**config.mk**
```make
export PLATFORM = ihp-sg13g2
export DESIGN_NAME = ram_arbiter
export DESIGN_NICKNAME = d
export VERILOG_FILES = /design/src/rtl/ram_arb_pkg.sv /design/src/rtl/rr_arb2.sv /design/src/rtl/ram_arbiter.sv
export SDC_FILE = /design/constraint.sdc
export NUM_CORES = 1
export LEC_CHECK = 0
export BUFFER_PORTS_ARGS = -buffer_cell sg13g2_buf_1
export CAP_MARGIN = 20
export CORE_ASPECT_RATIO = 1.75
export CORE_UTILIZATION = 45
export CTS_CLUSTER_DIAMETER = 60
export CTS_CLUSTER_SIZE = 6
export DETAILED_ROUTE_END_ITERATION = 10
export HOLD_SLACK_MARGIN = 0.08
export PLACE_DENSITY = 0.91
export SETUP_SLACK_MARGIN = 0.02
export SLEW_MARGIN = 25
export SYNTH_ARGS = -nofsm -noshare
export SYNTH_HDL_FRONTEND = slang
export SYNTH_SLANG_ARGS = --single-unit
```
**constraint.sdc**
```tcl
create_clock -name clock -period 3.35 [get_ports clock]
set_input_delay 0 -clock clock [delete_from_list [all_inputs] [get_ports clock]]
set_output_delay 0 -clock clock [all_outputs]
set_load 0.01 [all_outputs]
```
**src/rtl/ram_arb_pkg.sv**
```systemverilog
// Shared types for the two-master data RAM arbiter.
package ram_arb_pkg;
  localparam int RAM_BYTES_DEFAULT = 4096;

  typedef struct packed {
    logic        valid;
    logic        write;
    logic [31:0] address;
    logic [31:0] writeData;
  } ramReq_t;

  typedef struct packed {
    logic        valid;
    logic        error;
    logic [31:0] readData;
  } ramResp_t;

  typedef enum logic {MASTER0, MASTER1} masterId_t;
endpackage

```
**src/rtl/rr_arb2.sv**
```systemverilog
// Two-way round-robin core: combinational one-hot grant plus lastGrant register.
module rr_arb2
  import ram_arb_pkg::*;
(
  input  logic       clock,
  input  logic       resetN,
  input  logic [1:0] valid,
  output logic [1:0] grant,
  output masterId_t  lastGrant
);

  always_comb begin
    grant = 2'b00;
    case (valid)
      2'b01:   grant = 2'b01;
      2'b10:   grant = 2'b10;
      2'b11:   grant = (lastGrant == MASTER0) ? 2'b10 : 2'b01;
      default: grant = 2'b00;
    endcase
  end

  // Reset to MASTER1 so master 0 wins the first contention.
  always_ff @(posedge clock or negedge resetN) begin
    if (!resetN)     lastGrant <= MASTER1;
    else if (|grant) lastGrant <= masterId_t'(grant[1]);
  end

endmodule

```
**src/rtl/ram_arbiter.sv**
```systemverilog
// Shares the single-ported data RAM between LSU (m0) and debug/DMA (m1);
// one access per cycle, one-cycle registered response, error on bad address.
module ram_arbiter
  import ram_arb_pkg::*;
#(
  parameter int RAM_BYTES = RAM_BYTES_DEFAULT,
  parameter int ADDR_W    = 32
) (
  input  logic              clock,
  input  logic              resetN,
  input  logic              m0ReqValid,
  input  logic              m0ReqWrite,
  input  logic [ADDR_W-1:0] m0ReqAddress,
  input  logic [31:0]       m0ReqWriteData,
  output logic              m0ReqReady,
  output logic              m0RespValid,
  output logic [31:0]       m0RespReadData,
  output logic              m0RespError,
  input  logic              m1ReqValid,
  input  logic              m1ReqWrite,
  input  logic [ADDR_W-1:0] m1ReqAddress,
  input  logic [31:0]       m1ReqWriteData,
  output logic              m1ReqReady,
  output logic              m1RespValid,
  output logic [31:0]       m1RespReadData,
  output logic              m1RespError,
  output logic [ADDR_W-1:0] ramAxiWriteAddress,
  output logic [31:0]       ramAxiWriteData,
  output logic              ramAxiWriteValid,
  output logic [ADDR_W-1:0] ramAxiReadAddress,
  input  logic [31:0]       ramAxiReadData
);

  localparam logic [31:0] MAX_ADDR = 32'(RAM_BYTES - 4);

  ramReq_t   req [2];
  ramResp_t  resp [2];
  ramReq_t   sel;
  logic [1:0] grant;
  masterId_t lastGrant;
  logic      gntAny, err, rdOk;

  assign req[0] = '{valid: m0ReqValid, write: m0ReqWrite,
                    address: 32'(m0ReqAddress), writeData: m0ReqWriteData};
  assign req[1] = '{valid: m1ReqValid, write: m1ReqWrite,
                    address: 32'(m1ReqAddress), writeData: m1ReqWriteData};

  rr_arb2 u_arb (
    .clock     (clock),
    .resetN    (resetN),
    .valid     ({req[1].valid, req[0].valid}),
    .grant     (grant),
    .lastGrant (lastGrant)
  );

  assign gntAny = |grant;
  assign sel    = grant[1] ? req[1] : req[0];
  assign err    = (sel.address[1:0] != 2'b00) || (sel.address > MAX_ADDR);
  assign rdOk   = gntAny && !sel.write && !err;

  // Idle cycles drive zeros onto the RAM bus; the strobe is gated by reset.
  assign ramAxiWriteValid   = resetN && gntAny && sel.write && !err;
  assign ramAxiWriteAddress = gntAny ? ADDR_W'(sel.address) : '0;
  assign ramAxiWriteData    = gntAny ? sel.writeData : '0;
  assign ramAxiReadAddress  = gntAny ? ADDR_W'(sel.address) : '0;

  assign m0ReqReady = grant[0];
  assign m1ReqReady = grant[1];

  always_ff @(posedge clock or negedge resetN) begin
    if (!resetN) begin
      for (int i = 0; i < 2; i++) resp[i] <= '0;
    end else begin
      for (int i = 0; i < 2; i++) begin
        resp[i].valid    <= grant[i];
        resp[i].error    <= grant[i] && err;
        resp[i].readData <= (grant[i] && rdOk) ? ramAxiReadData : '0;
      end
    end
  end

  assign m0RespValid    = resp[0].valid;
  assign m0RespError    = resp[0].error;
  assign m0RespReadData = resp[0].readData;
  assign m1RespValid    = resp[1].valid;
  assign m1RespError    = resp[1].error;
  assign m1RespReadData = resp[1].readData;

endmodule

```
==> results of run 1 <==
==> cell usage in the layout (no fill, tap or decap), types with 2 or more instances in the layout <==
cell and instances:
buf_1 395, inv_1 86, dfrbpq_1 69, nand2_1 46
a22oi_1 43, nor4_1 42, dlygate4sd3_1 37, nor4_2 30
a21oi_1 24, buf_16 16, and2_1 4, nor2_1 3
nor3_1 3, nand4_1 2
==> metrics by stage <==
stage / instances / util, % / hold WS [ns] / setup WS (ns) / total power (W)
CTS: 809 / 71.5 / 0.137 / 1.43 / 0.00246
detailed placement: 744 / 61.8 / 0.176 / 1.53 / 0.00142
floorplan: 419 / - / 0.0762 / 2.29 / 0.00128
global route: 809 / 71.5 / 0.172 / 1.21 / 0.00253
finish: 809 / 71.5 / 0.147 / 1.41 / 0.00246
global placement: 744 / 61.8 / 0.170 / 1.70 / 0.00141
==> power by group <==
| group | total [W] | internal [W] | switching (W) |
|---|---|---|---|
| Sequential | 0.00112 | 0.00112 | 0.00000176 |
| Clock | 0.00101 | 0.000722 | 0.000288 |
| Combinational | 0.000326 | 0.000128 | 0.000198 |
==> final cells by class <==
| class | count | area (sq um) |
|---|---|---|
| fillers | 614 | 4150 |
| repair buffers | 432 | 3470 |
| flip-flops and latches | 69 | 3380 |
| multi-input cells | 204 | 2330 |
| clock buffers | 17 | 749 |
| inverters | 76 | 415 |
| clock inverters | 11 | 59.9 |
==> registers in the layout, indices dropped and copies added, names as in the netlist <==
register,cells
m0RespValid,1
m0RespReadData,32
m0RespError,1
m1RespValid,1
m1RespError,1
m1RespReadData,32
u_arb.lastGrant,1
==> logic make-up after synthesis <==
group | after synthesis
AO/OA/AOI/OAI | 68
buffers and inverters | 146
flip-flops | 69
multiplexers | 1
AND/OR/NAND/NOR | 135
==> path summary, 6_finish.rpt <==
kind	endpoint	slack, ns	depth (start not counted)
worst max-delay path	m0RespReadData[13]$_DFF_PN0_	1.41	10
worst min-delay path	m1RespReadData[12]$_DFF_PN0_	0.15	5
worst max register to register	m0RespReadData[13]$_DFF_PN0_	1.41	10
worst min register to register	u_arb.lastGrant$_DFFE_PN1P_	0.31	1
max in group asynchronous	m0RespReadData[1]$_DFF_PN0_	2.04	6
min in group asynchronous	m0RespReadData[23]$_DFF_PN0_	0.40	2
==> layer usage <==
metal	track usage (%)	share of wire, %	vias up	wire [um]
Metal5	0	0	-	0
Metal3	19.1	43	247	10700
Metal4	1.12	5.9	0	1470
Metal1	-	-	2229	-
Metal2	34.3	51	2181	12500
==> worst max-delay path, cell delays in order, from the launching register on <==
cell,delay (ns)
dfrbpq_1,0.21
nand2b_1,0.12
nand2_2,0.10
buf_1,0.13
inv_2,0.07
nand4_1,0.12
a21o_1,0.22
buf_1,0.17
buf_1,0.20
buf_1,0.21
nor4_1,0.22
==> timing repair <==
action / CTS / global route
endpoints found under the setup margin: 0 / 0
hold buffers: 37 / 0
endpoints found under the hold margin: 69 / 0
==> results.ini, run 1 <==
[global_routing]
grt_pass1_wl_um = 35600
antenna_found_initial = 0
grt_start_max_net_pins = 17
overflow = 0
grt_pass1_vias = 4606
track_usage_pct = 13.2

[detailed_routing]
num_vias = 4657
via_per_inst = 5.76
antenna_left = 0
wire_per_inst_um = 30.5
drt_wl_total_um = 24700
drt-initial-drc-count = 411
drc = 0
dr.pass1.iters = 4

[cells_and_area]
diodes = 0
syn2layout_area_growth_pct = 55.2
drive_gt1_share_pct = 6.06
finalInstanceArea_sq_um = 10400
fin_nets = 966

[sta]
hold_viol_final = 0
slew_headroom_pct = 88.8
finalSetupViolCount = 0
grt_setup_unrepaired = false
tightestPinTransition_ns = 0.281
drv_slew = 0
period_share_pct = 57.9
drv_fanout = 1
finalSetupTns_ns = 0
final.setup_skew_ns = 0.00453
period_minus_slack_ns = 1.94
max_freq_mhz = 515

[clock_tree]
cts_buffers = 17
cts.htree.levels = 4
clock_sinks = 69
clk_pin_slew_ns = 0.03
cts-resized-gates = 0
cts_max_path_buffers = 2
root_buffer = buf_8
cts_tree = done
clk_latency_ns = 0.29
cts_setup_buffers = 0

[synthesis]
syn_inst = 419
ys_seq_area_share_pct = 50.4
synth_area_sq_um = 6700
synth_area_leaders = dfrbpq_1 50%, nor4_2 9.7%, a22oi_1 7.0%
synth_mux_area_share_pct = 0.271
synth_top_area_share_pct = 50.4
synth.top_cells.by_count = 75 x inv_1, 69 x dfrbpq_1, 62 x buf_1, 46 x nand2_1, 43 x a22oi_1
synth-xor-area-share_pct = 0
syn_area_per_cell_sq_um = 16.0
ys.flop_type = dfrbpq_1
yosys.cell_count.top_type = inv_1
syn-num-nets = 585
synth_compound_area_share_pct = 10.4
yosys.area_share.simple_pct = 24.0
synth-seq-cells = 69
synthDistinctLibCells = 22
synth_top_area_cell = dfrbpq_1
ys_warn_count = 1
synth_comb_area_leader = simple AND/OR/NAND/NOR gates

[floorplanning]
dieHeight_um = 196
coreArea_sq_um = 14600
die_w_um = 127
taps = 0
num_rows = 42
start_util_pct = 46.0
ioPinCount = 333
die_area_sq_um = 25000

[min_path]
hold_path_class = primary input to flop
holdCritStartpoint = m0ReqAddress[13]

[run_status]
violations = fanout limit
status = finished, violations left

[place]
gp_congestion = 0.729
numPortBuffers = 332
placed_area_sq_um = 8990
dp.final_hpwl_um = 19800

[critical_path]
cp.required_ns = 3.46
start_kind = flop
crit_start = u_arb.lastGrant$_DFFE_PN1P_
cp-end-kind = flop
path_max_fanout = 8
critPathArrivalTime_ns = 2.05
critical_path_class = flop to flop
r2r_start = u_arb.lastGrant$_DFFE_PN1P_

[pwr]
peakVddDrop_v = 0.00261
leakage_nw = 346
power_density_nw_per_um2 = 236

[run]
drv_cap = 0

No activity file was read; power rests on OpenSTA's default activity.
==> run 2, diff against run 1 <==
CORE_UTILIZATION = 42   (was 45)
PLACE_DENSITY = 0.86   (was 0.91)
clock period = 1.92 ns   (was 3.35 ns; I/O delays follow)
==> run 2 against run 1 <==
  * The run still ends with fanout limit unresolved
  * Critical endpoint is now ramAxiReadAddress[3]
  * Core utilization fell by 3.9 points
  * Critical path type is now primary input to output port
  * Global-route usage down 0.73 points
  * Die area rose by 5.5%
  * Non-clock buffer count up 2
  * Clock skew increased by 0.0096 ns
  * Critical path depth is 1 higher
  * Count of clock-buffer cells in the layout unchanged
==> results.ini, run 2 (synthesis results as in run 1) <==
[run_status]
status = finished, violations left
violations = fanout limit

[critical_path]
path_common_cell = buf_1
cpPeakStageDelay_ns = 0.37
cp_slowest_cell = dlygate4sd3_1
crit_family = buffers and inverters
critPathArrivalTime_ns = 1.69
start_kind = primary input
worst-path-buf-inv = 8
critical_path_class = primary input to output port
cp.required_ns = 1.92
cp-end-kind = output port
path_max_fanout = 8
path_cells = dlygate4sd3_1, buf_1, nand2_1, nand2_1, inv_1, buf_1, buf_2, buf_1, a22oi_1, inv_1, buf_1

[clock_tree]
root_buffer = buf_8
cts_buffers = 17
cts_max_path_buffers = 2
cts.htree.levels = 4
cts_setup_buffers = 0
cts_tree = done
clk_latency_ns = 0.30
clock_sinks = 69
clk_pin_slew_ns = 0.03

[sta]
max_freq_mhz = 590
period_minus_slack_ns = 1.69
grt_setup_unrepaired = false
final.setup_skew_ns = 0.0142
drv_slew = 0
finalSetupTns_ns = 0
drv_fanout = 1
period_share_pct = 88.2
finalSetupViolCount = 0
slew_headroom_pct = 88.6
tightestPinTransition_ns = 0.285
hold_viol_final = 0
holdWs_ns = 0.202

[floorplanning]
die_w_um = 130
die_area_sq_um = 26400
coreArea_sq_um = 15400
start_util_pct = 43.4
ioPinCount = 333
dieHeight_um = 202
num_rows = 43
taps = 0

[run]
drv_cap = 0

[place]
gp_congestion = 0.728
numPortBuffers = 332
dp.final_hpwl_um = 19500
placed_area_sq_um = 9010

[cells_and_area]
finalInstanceArea_sq_um = 10400
diodes = 0
layout_common_cells = 389 x buf_1, 86 x inv_1, 69 x dfrbpq_1
fin_nets = 968
mostFrequentLayoutCell = buf_1
post-route-util_pct = 67.6
syn2layout_area_growth_pct = 55.8
drive_gt1_share_pct = 6.91

[global_routing]
grt_pass1_wl_um = 36000
track_usage_pct = 12.5
overflow = 0
grt_pass1_vias = 4697
antenna_found_initial = 0
grt_start_max_net_pins = 17

[detailed_routing]
wire_per_inst_um = 30.0
drt-initial-drc-count = 274
num_vias = 4616
antenna_left = 0
via_per_inst = 5.69
metal3WireLength_um = 10500
drc = 0
top_layer = Metal4
drt-metal2-wl_um = 11800
dr.pass1.iters = 4
drt_wl_total_um = 24300
wl_metal4_um = 2030

[pwr]
p_total_w = 0.00430
leakage_nw = 395
power_density_nw_per_um2 = 411
peakVddDrop_v = 0.00727

[min_path]
hold_path_class = primary input to flop

==> run 2: layout make-up <==
type | count | area [sq um]
multi-input cells | 204 | 2330
fillers | 703 | 5000
clock inverters | 11 | 59.9
inverters | 76 | 415
clock buffers | 17 | 749
flip-flops and latches | 69 | 3380
repair buffers | 434 | 3510
==> run 2: final timing paths <==
path / cells after the start / slack [ns] / to / startpoint
worst max-delay path: 11 / 0.23 / ramAxiReadAddress[3] / m1ReqValid
worst min-delay path: 5 / 0.20 / m1RespReadData[13]$_DFF_PN0_ / m1ReqAddress[13]
worst max register to register: 8 / 0.29 / m1RespReadData[14]$_DFF_PN0_ / u_arb.lastGrant$_DFFE_PN1P_
worst min register to register: 1 / 0.30 / u_arb.lastGrant$_DFFE_PN1P_ / u_arb.lastGrant$_DFFE_PN1P_
max in group asynchronous: 5 / 0.96 / m0RespReadData[10]$_DFF_PN0_ / resetN
min in group asynchronous: 2 / 0.30 / m0RespReadData[13]$_DFF_PN0_ / resetN
==> run 2: through the flow <==
step / cells / setup WS [ns]
after floorplan: 419 / 0.861
after detailed placement: 745 / 0.475
after global routing: 811 / 0.0722
after global placement: 745 / 0.560
final: 811 / 0.226
after CTS: 811 / 0.159
==> run 2: layer usage <==
metal | GRT usage (%) | vias to the layer above
Metal1 | - | 2228
Metal2 | 31.7 | 2156
Metal3 | 18.2 | 232
Metal4 | 2.02 | 0
Metal5 | 0 | -
==> run 2: what timing repair did <==
| item | in CTS | in global routing |
|---|---|---|
| hold buffers | 38 | 0 |
| endpoints found under the hold margin | 69 | 0 |
| setup endpoints to repair | 0 | 14 |
| resized for setup | 0 | 2 |
==> run 2: worst min-delay path, cell delays in order <==
cell and delay (ns):
buf_1 0.06, nor3_1 0.04, nand4_1 0.04, a21o_1 0.23, nor4_2 0.07
==> run 2: where the power goes <==
part,internal (W),switching [W]
Sequential,0.00195,0.00000287
Combinational,0.000225,0.000337
Clock,0.00126,0.000514
==> run 3, diff against run 2 <==
ABC_AREA = 1   (was unset)
CORE_UTILIZATION = 41   (was 42)
MAX_ROUTING_LAYER = Metal4   (was unset)
PLACE_DENSITY = 0.85   (was 0.86)
==> run 3 against run 2 <==
  * Largest power group unchanged
  * Maximum frequency is 3.0% lower
  * Non-clock buffer count fell by 18
  * Clock skew decreased by 0.0079 ns
  * The run still ends with fanout limit unresolved
  * Sequential power about the same
  * Setup slack lost 0.053 ns
  * First-iteration DRC count down 6.6%
==> results.ini, run 3 <==
[run_status]
status = finished, violations left
violations = fanout limit

[detailed_routing]
drt-initial-drc-count = 256
antenna_left = 0
wl_metal4_um = 1340
drc = 0
wire_per_inst_um = 26.9
via_per_inst = 4.97
dr.pass1.iters = 4
top_layer = Metal4
drt_wl_total_um = 22600
num_vias = 4162
metal3WireLength_um = 9160
drt-metal2-wl_um = 12100

[global_routing]
grt_start_max_net_pins = 17
track_usage_pct = 15.8
grt_pass1_wl_um = 32100
overflow = 0
antenna_found_initial = 0
grt_pass1_vias = 3995

[floorplanning]
num_rows = 43
start_util_pct = 42.5
dieHeight_um = 202
die_area_sq_um = 26500
coreArea_sq_um = 15400
ioPinCount = 333
taps = 0
die_w_um = 131

[synthesis]
synth_area_sq_um = 6570
synthDistinctLibCells = 18
synth_area_leaders = dfrbpq_1 51%, nand2_1 8.9%, o21ai_1 7.0%
synth-seq-cells = 69
syn_area_per_cell_sq_um = 14.7
ys_seq_area_share_pct = 51.4
syn_inst = 448
synth_top_area_share_pct = 51.4
ys_warn_count = 1
yosys.cell_count.top_type = nand2_1
ys.flop_type = dfrbpq_1
synth_top_area_cell = dfrbpq_1
synth.top_cells.by_count = 81 x nand2_1, 69 x dfrbpq_1, 60 x inv_1, 51 x o21ai_1, 44 x nor2b_1
syn-num-nets = 614

[clock_tree]
root_buffer = buf_8
cts.htree.levels = 4
cts_max_path_buffers = 2
clock_sinks = 69
clk_latency_ns = 0.29
cts_buffers = 17
clk_pin_slew_ns = 0.03
cts_tree = done

[pwr]
swShare_pct = 18.9
p_total_w = 0.00427
power_density_nw_per_um2 = 420
pwr-share-seq_pct = 45.8
p_clk_share_pct = 41.7
p_sw_w = 0.000808
leakage_nw = 408
p_int_w = 0.00346
combPwrFrac_pct = 12.6
peakVddDrop_v = 0.00797

[cells_and_area]
post-route-util_pct = 65.8
syn2layout_area_growth_pct = 54.7
n_fill_cell = 761
layout_common_cells = 372 x buf_1, 81 x nand2_1, 71 x inv_1
drive_gt1_share_pct = 6.21
diodes = 0
mostFrequentLayoutCell = buf_1
fin_nets = 994

[critical_path]
path_max_fanout = 8
critPathArrivalTime_ns = 1.91
cp_slowest_cell = nand3_1
worst-r2r-cell-count = 13
path_cells = inv_2, nand2_2, nand2_2, buf_2, buf_1, nand2_1, o21ai_1, nor2_1, nand2_1, nor2_2, nand3_1, buf_2, nor2b_1
start_kind = flop
cp-end-kind = flop
reg2reg_setup_slack_ns = 0.17
crit_start = u_arb.lastGrant$_DFFE_PN1P_
cpPeakStageDelay_ns = 0.33
cp.required_ns = 2.08
critical_path_class = flop to flop
r2r_start = u_arb.lastGrant$_DFFE_PN1P_
r2r_end = m0RespReadData[0]$_DFF_PN0_

[sta]
drv_fanout = 1
finalSetupViolCount = 0
tightestPinTransition_ns = 0.363
finalSetupTns_ns = 0
period_minus_slack_ns = 1.75
drv_slew = 0
grt_setup_unrepaired = false
final.setup_skew_ns = 0.00631
hold_viol_final = 0
period_share_pct = 91.0
slew_headroom_pct = 85.5
max_freq_mhz = 573

[place]
dp.final_hpwl_um = 17400
gp_congestion = 0.801
numPortBuffers = 332

[min_path]
hold_end = m1RespValid$_DFF_PN0_
hold_path_class = primary input to flop
holdCritStartpoint = m1ReqValid
hold_depth = 4

[run]
drv_cap = 0

run 3: changes by cell type in the layout (fill, tap and decap cells not counted), moves of 4 or more:
cell	change
nand2_1	+35
nor4_2	-30
inv_1	-15
nand3_1	+12
and2_1	+4
nand2b_1	+10
a21oi_1	-17
nor2b_2	+20
buf_1	-17
nor2b_1	+44
a22oi_1	-43
o21ai_1	+51
nor2_1	+21
nor4_1	-42
run 3: layout make-up:
type                            instances  area, sq um  share of cell area [%]
Clock buffer                           17          749                    7.37
Clock inverter                         11         59.9                   0.589
Inverter                               61          334                    3.29
Multi-Input combinational cell        263         2280                    22.4
Sequential cell                        69         3380                    33.3
Timing Repair Buffer                  416         3360                    33.0
run 3: power groups by stage:
stage | clock network [W] | registers (W) | logic (W)
after global routing | 0.00185 | 0.00195 | 0.000588
after floorplan | 0 | 0.00197 | 0.000264
final | 0.00178 | 0.00195 | 0.000536
after global placement | 0 | 0.00197 | 0.000479
after detailed placement | 0 | 0.00197 | 0.000485
after CTS | 0.00178 | 0.00195 | 0.000534
run 3: worst max path at each step:
stage / endpoint
floorplan: m0RespReadData[10]$_DFF_PN0_
global placement: m1RespReadData[20]$_DFF_PN0_
detailed placement: m1RespReadData[23]$_DFF_PN0_
CTS: ramAxiWriteAddress[2]
global route: m0RespReadData[31]$_DFF_PN0_
finish: m0RespReadData[0]$_DFF_PN0_
run 3: logic make-up after synthesis:
group                  Yosys count  share of synthesized area [%]
AO/OA/AOI/OAI                   59                           8.23
AND/OR/NAND/NOR                204                           26.5
flip-flops                      69                           51.4
buffers and inverters          116                           13.8
run 3: layer usage:
layer / vias up / GRT usage, %
Metal5: - / -
Metal4: 0 / 0.910
Metal3: 174 / 15.6
Metal2: 1844 / 31.1
Metal1: 2144 / -
run 3: worst max-delay path: cells and delay by family, from the launching register on:
kind                   cells  cell delay [ns]
AOI/OAI and AO/OA          1             0.07
buffers and inverters      4             0.54
DFF                        1             0.18
and+or+nand+nor            8             0.83
run 3: repair_timing:
action / 4_1_cts / 5_1_grt
hold buffers: 35 / 0
endpoints found under the setup margin: 0 / 16
setup buffers: 0 / 1
endpoints found under the hold margin: 67 / 0
gates resized for setup: 0 / 3
run 3: through the flow:
stage	cell area, sq um	hold WS, ns	instances	worst slack (ns)
floorplan	6570	0.0770	448	0.718
global placement	8760	0.157	773	0.255
detailed placement	8760	0.159	773	0.188
CTS	10100	0.0947	836	0.0479
global route	10200	0.115	837	0.0216
finish	10200	0.0924	837	0.174
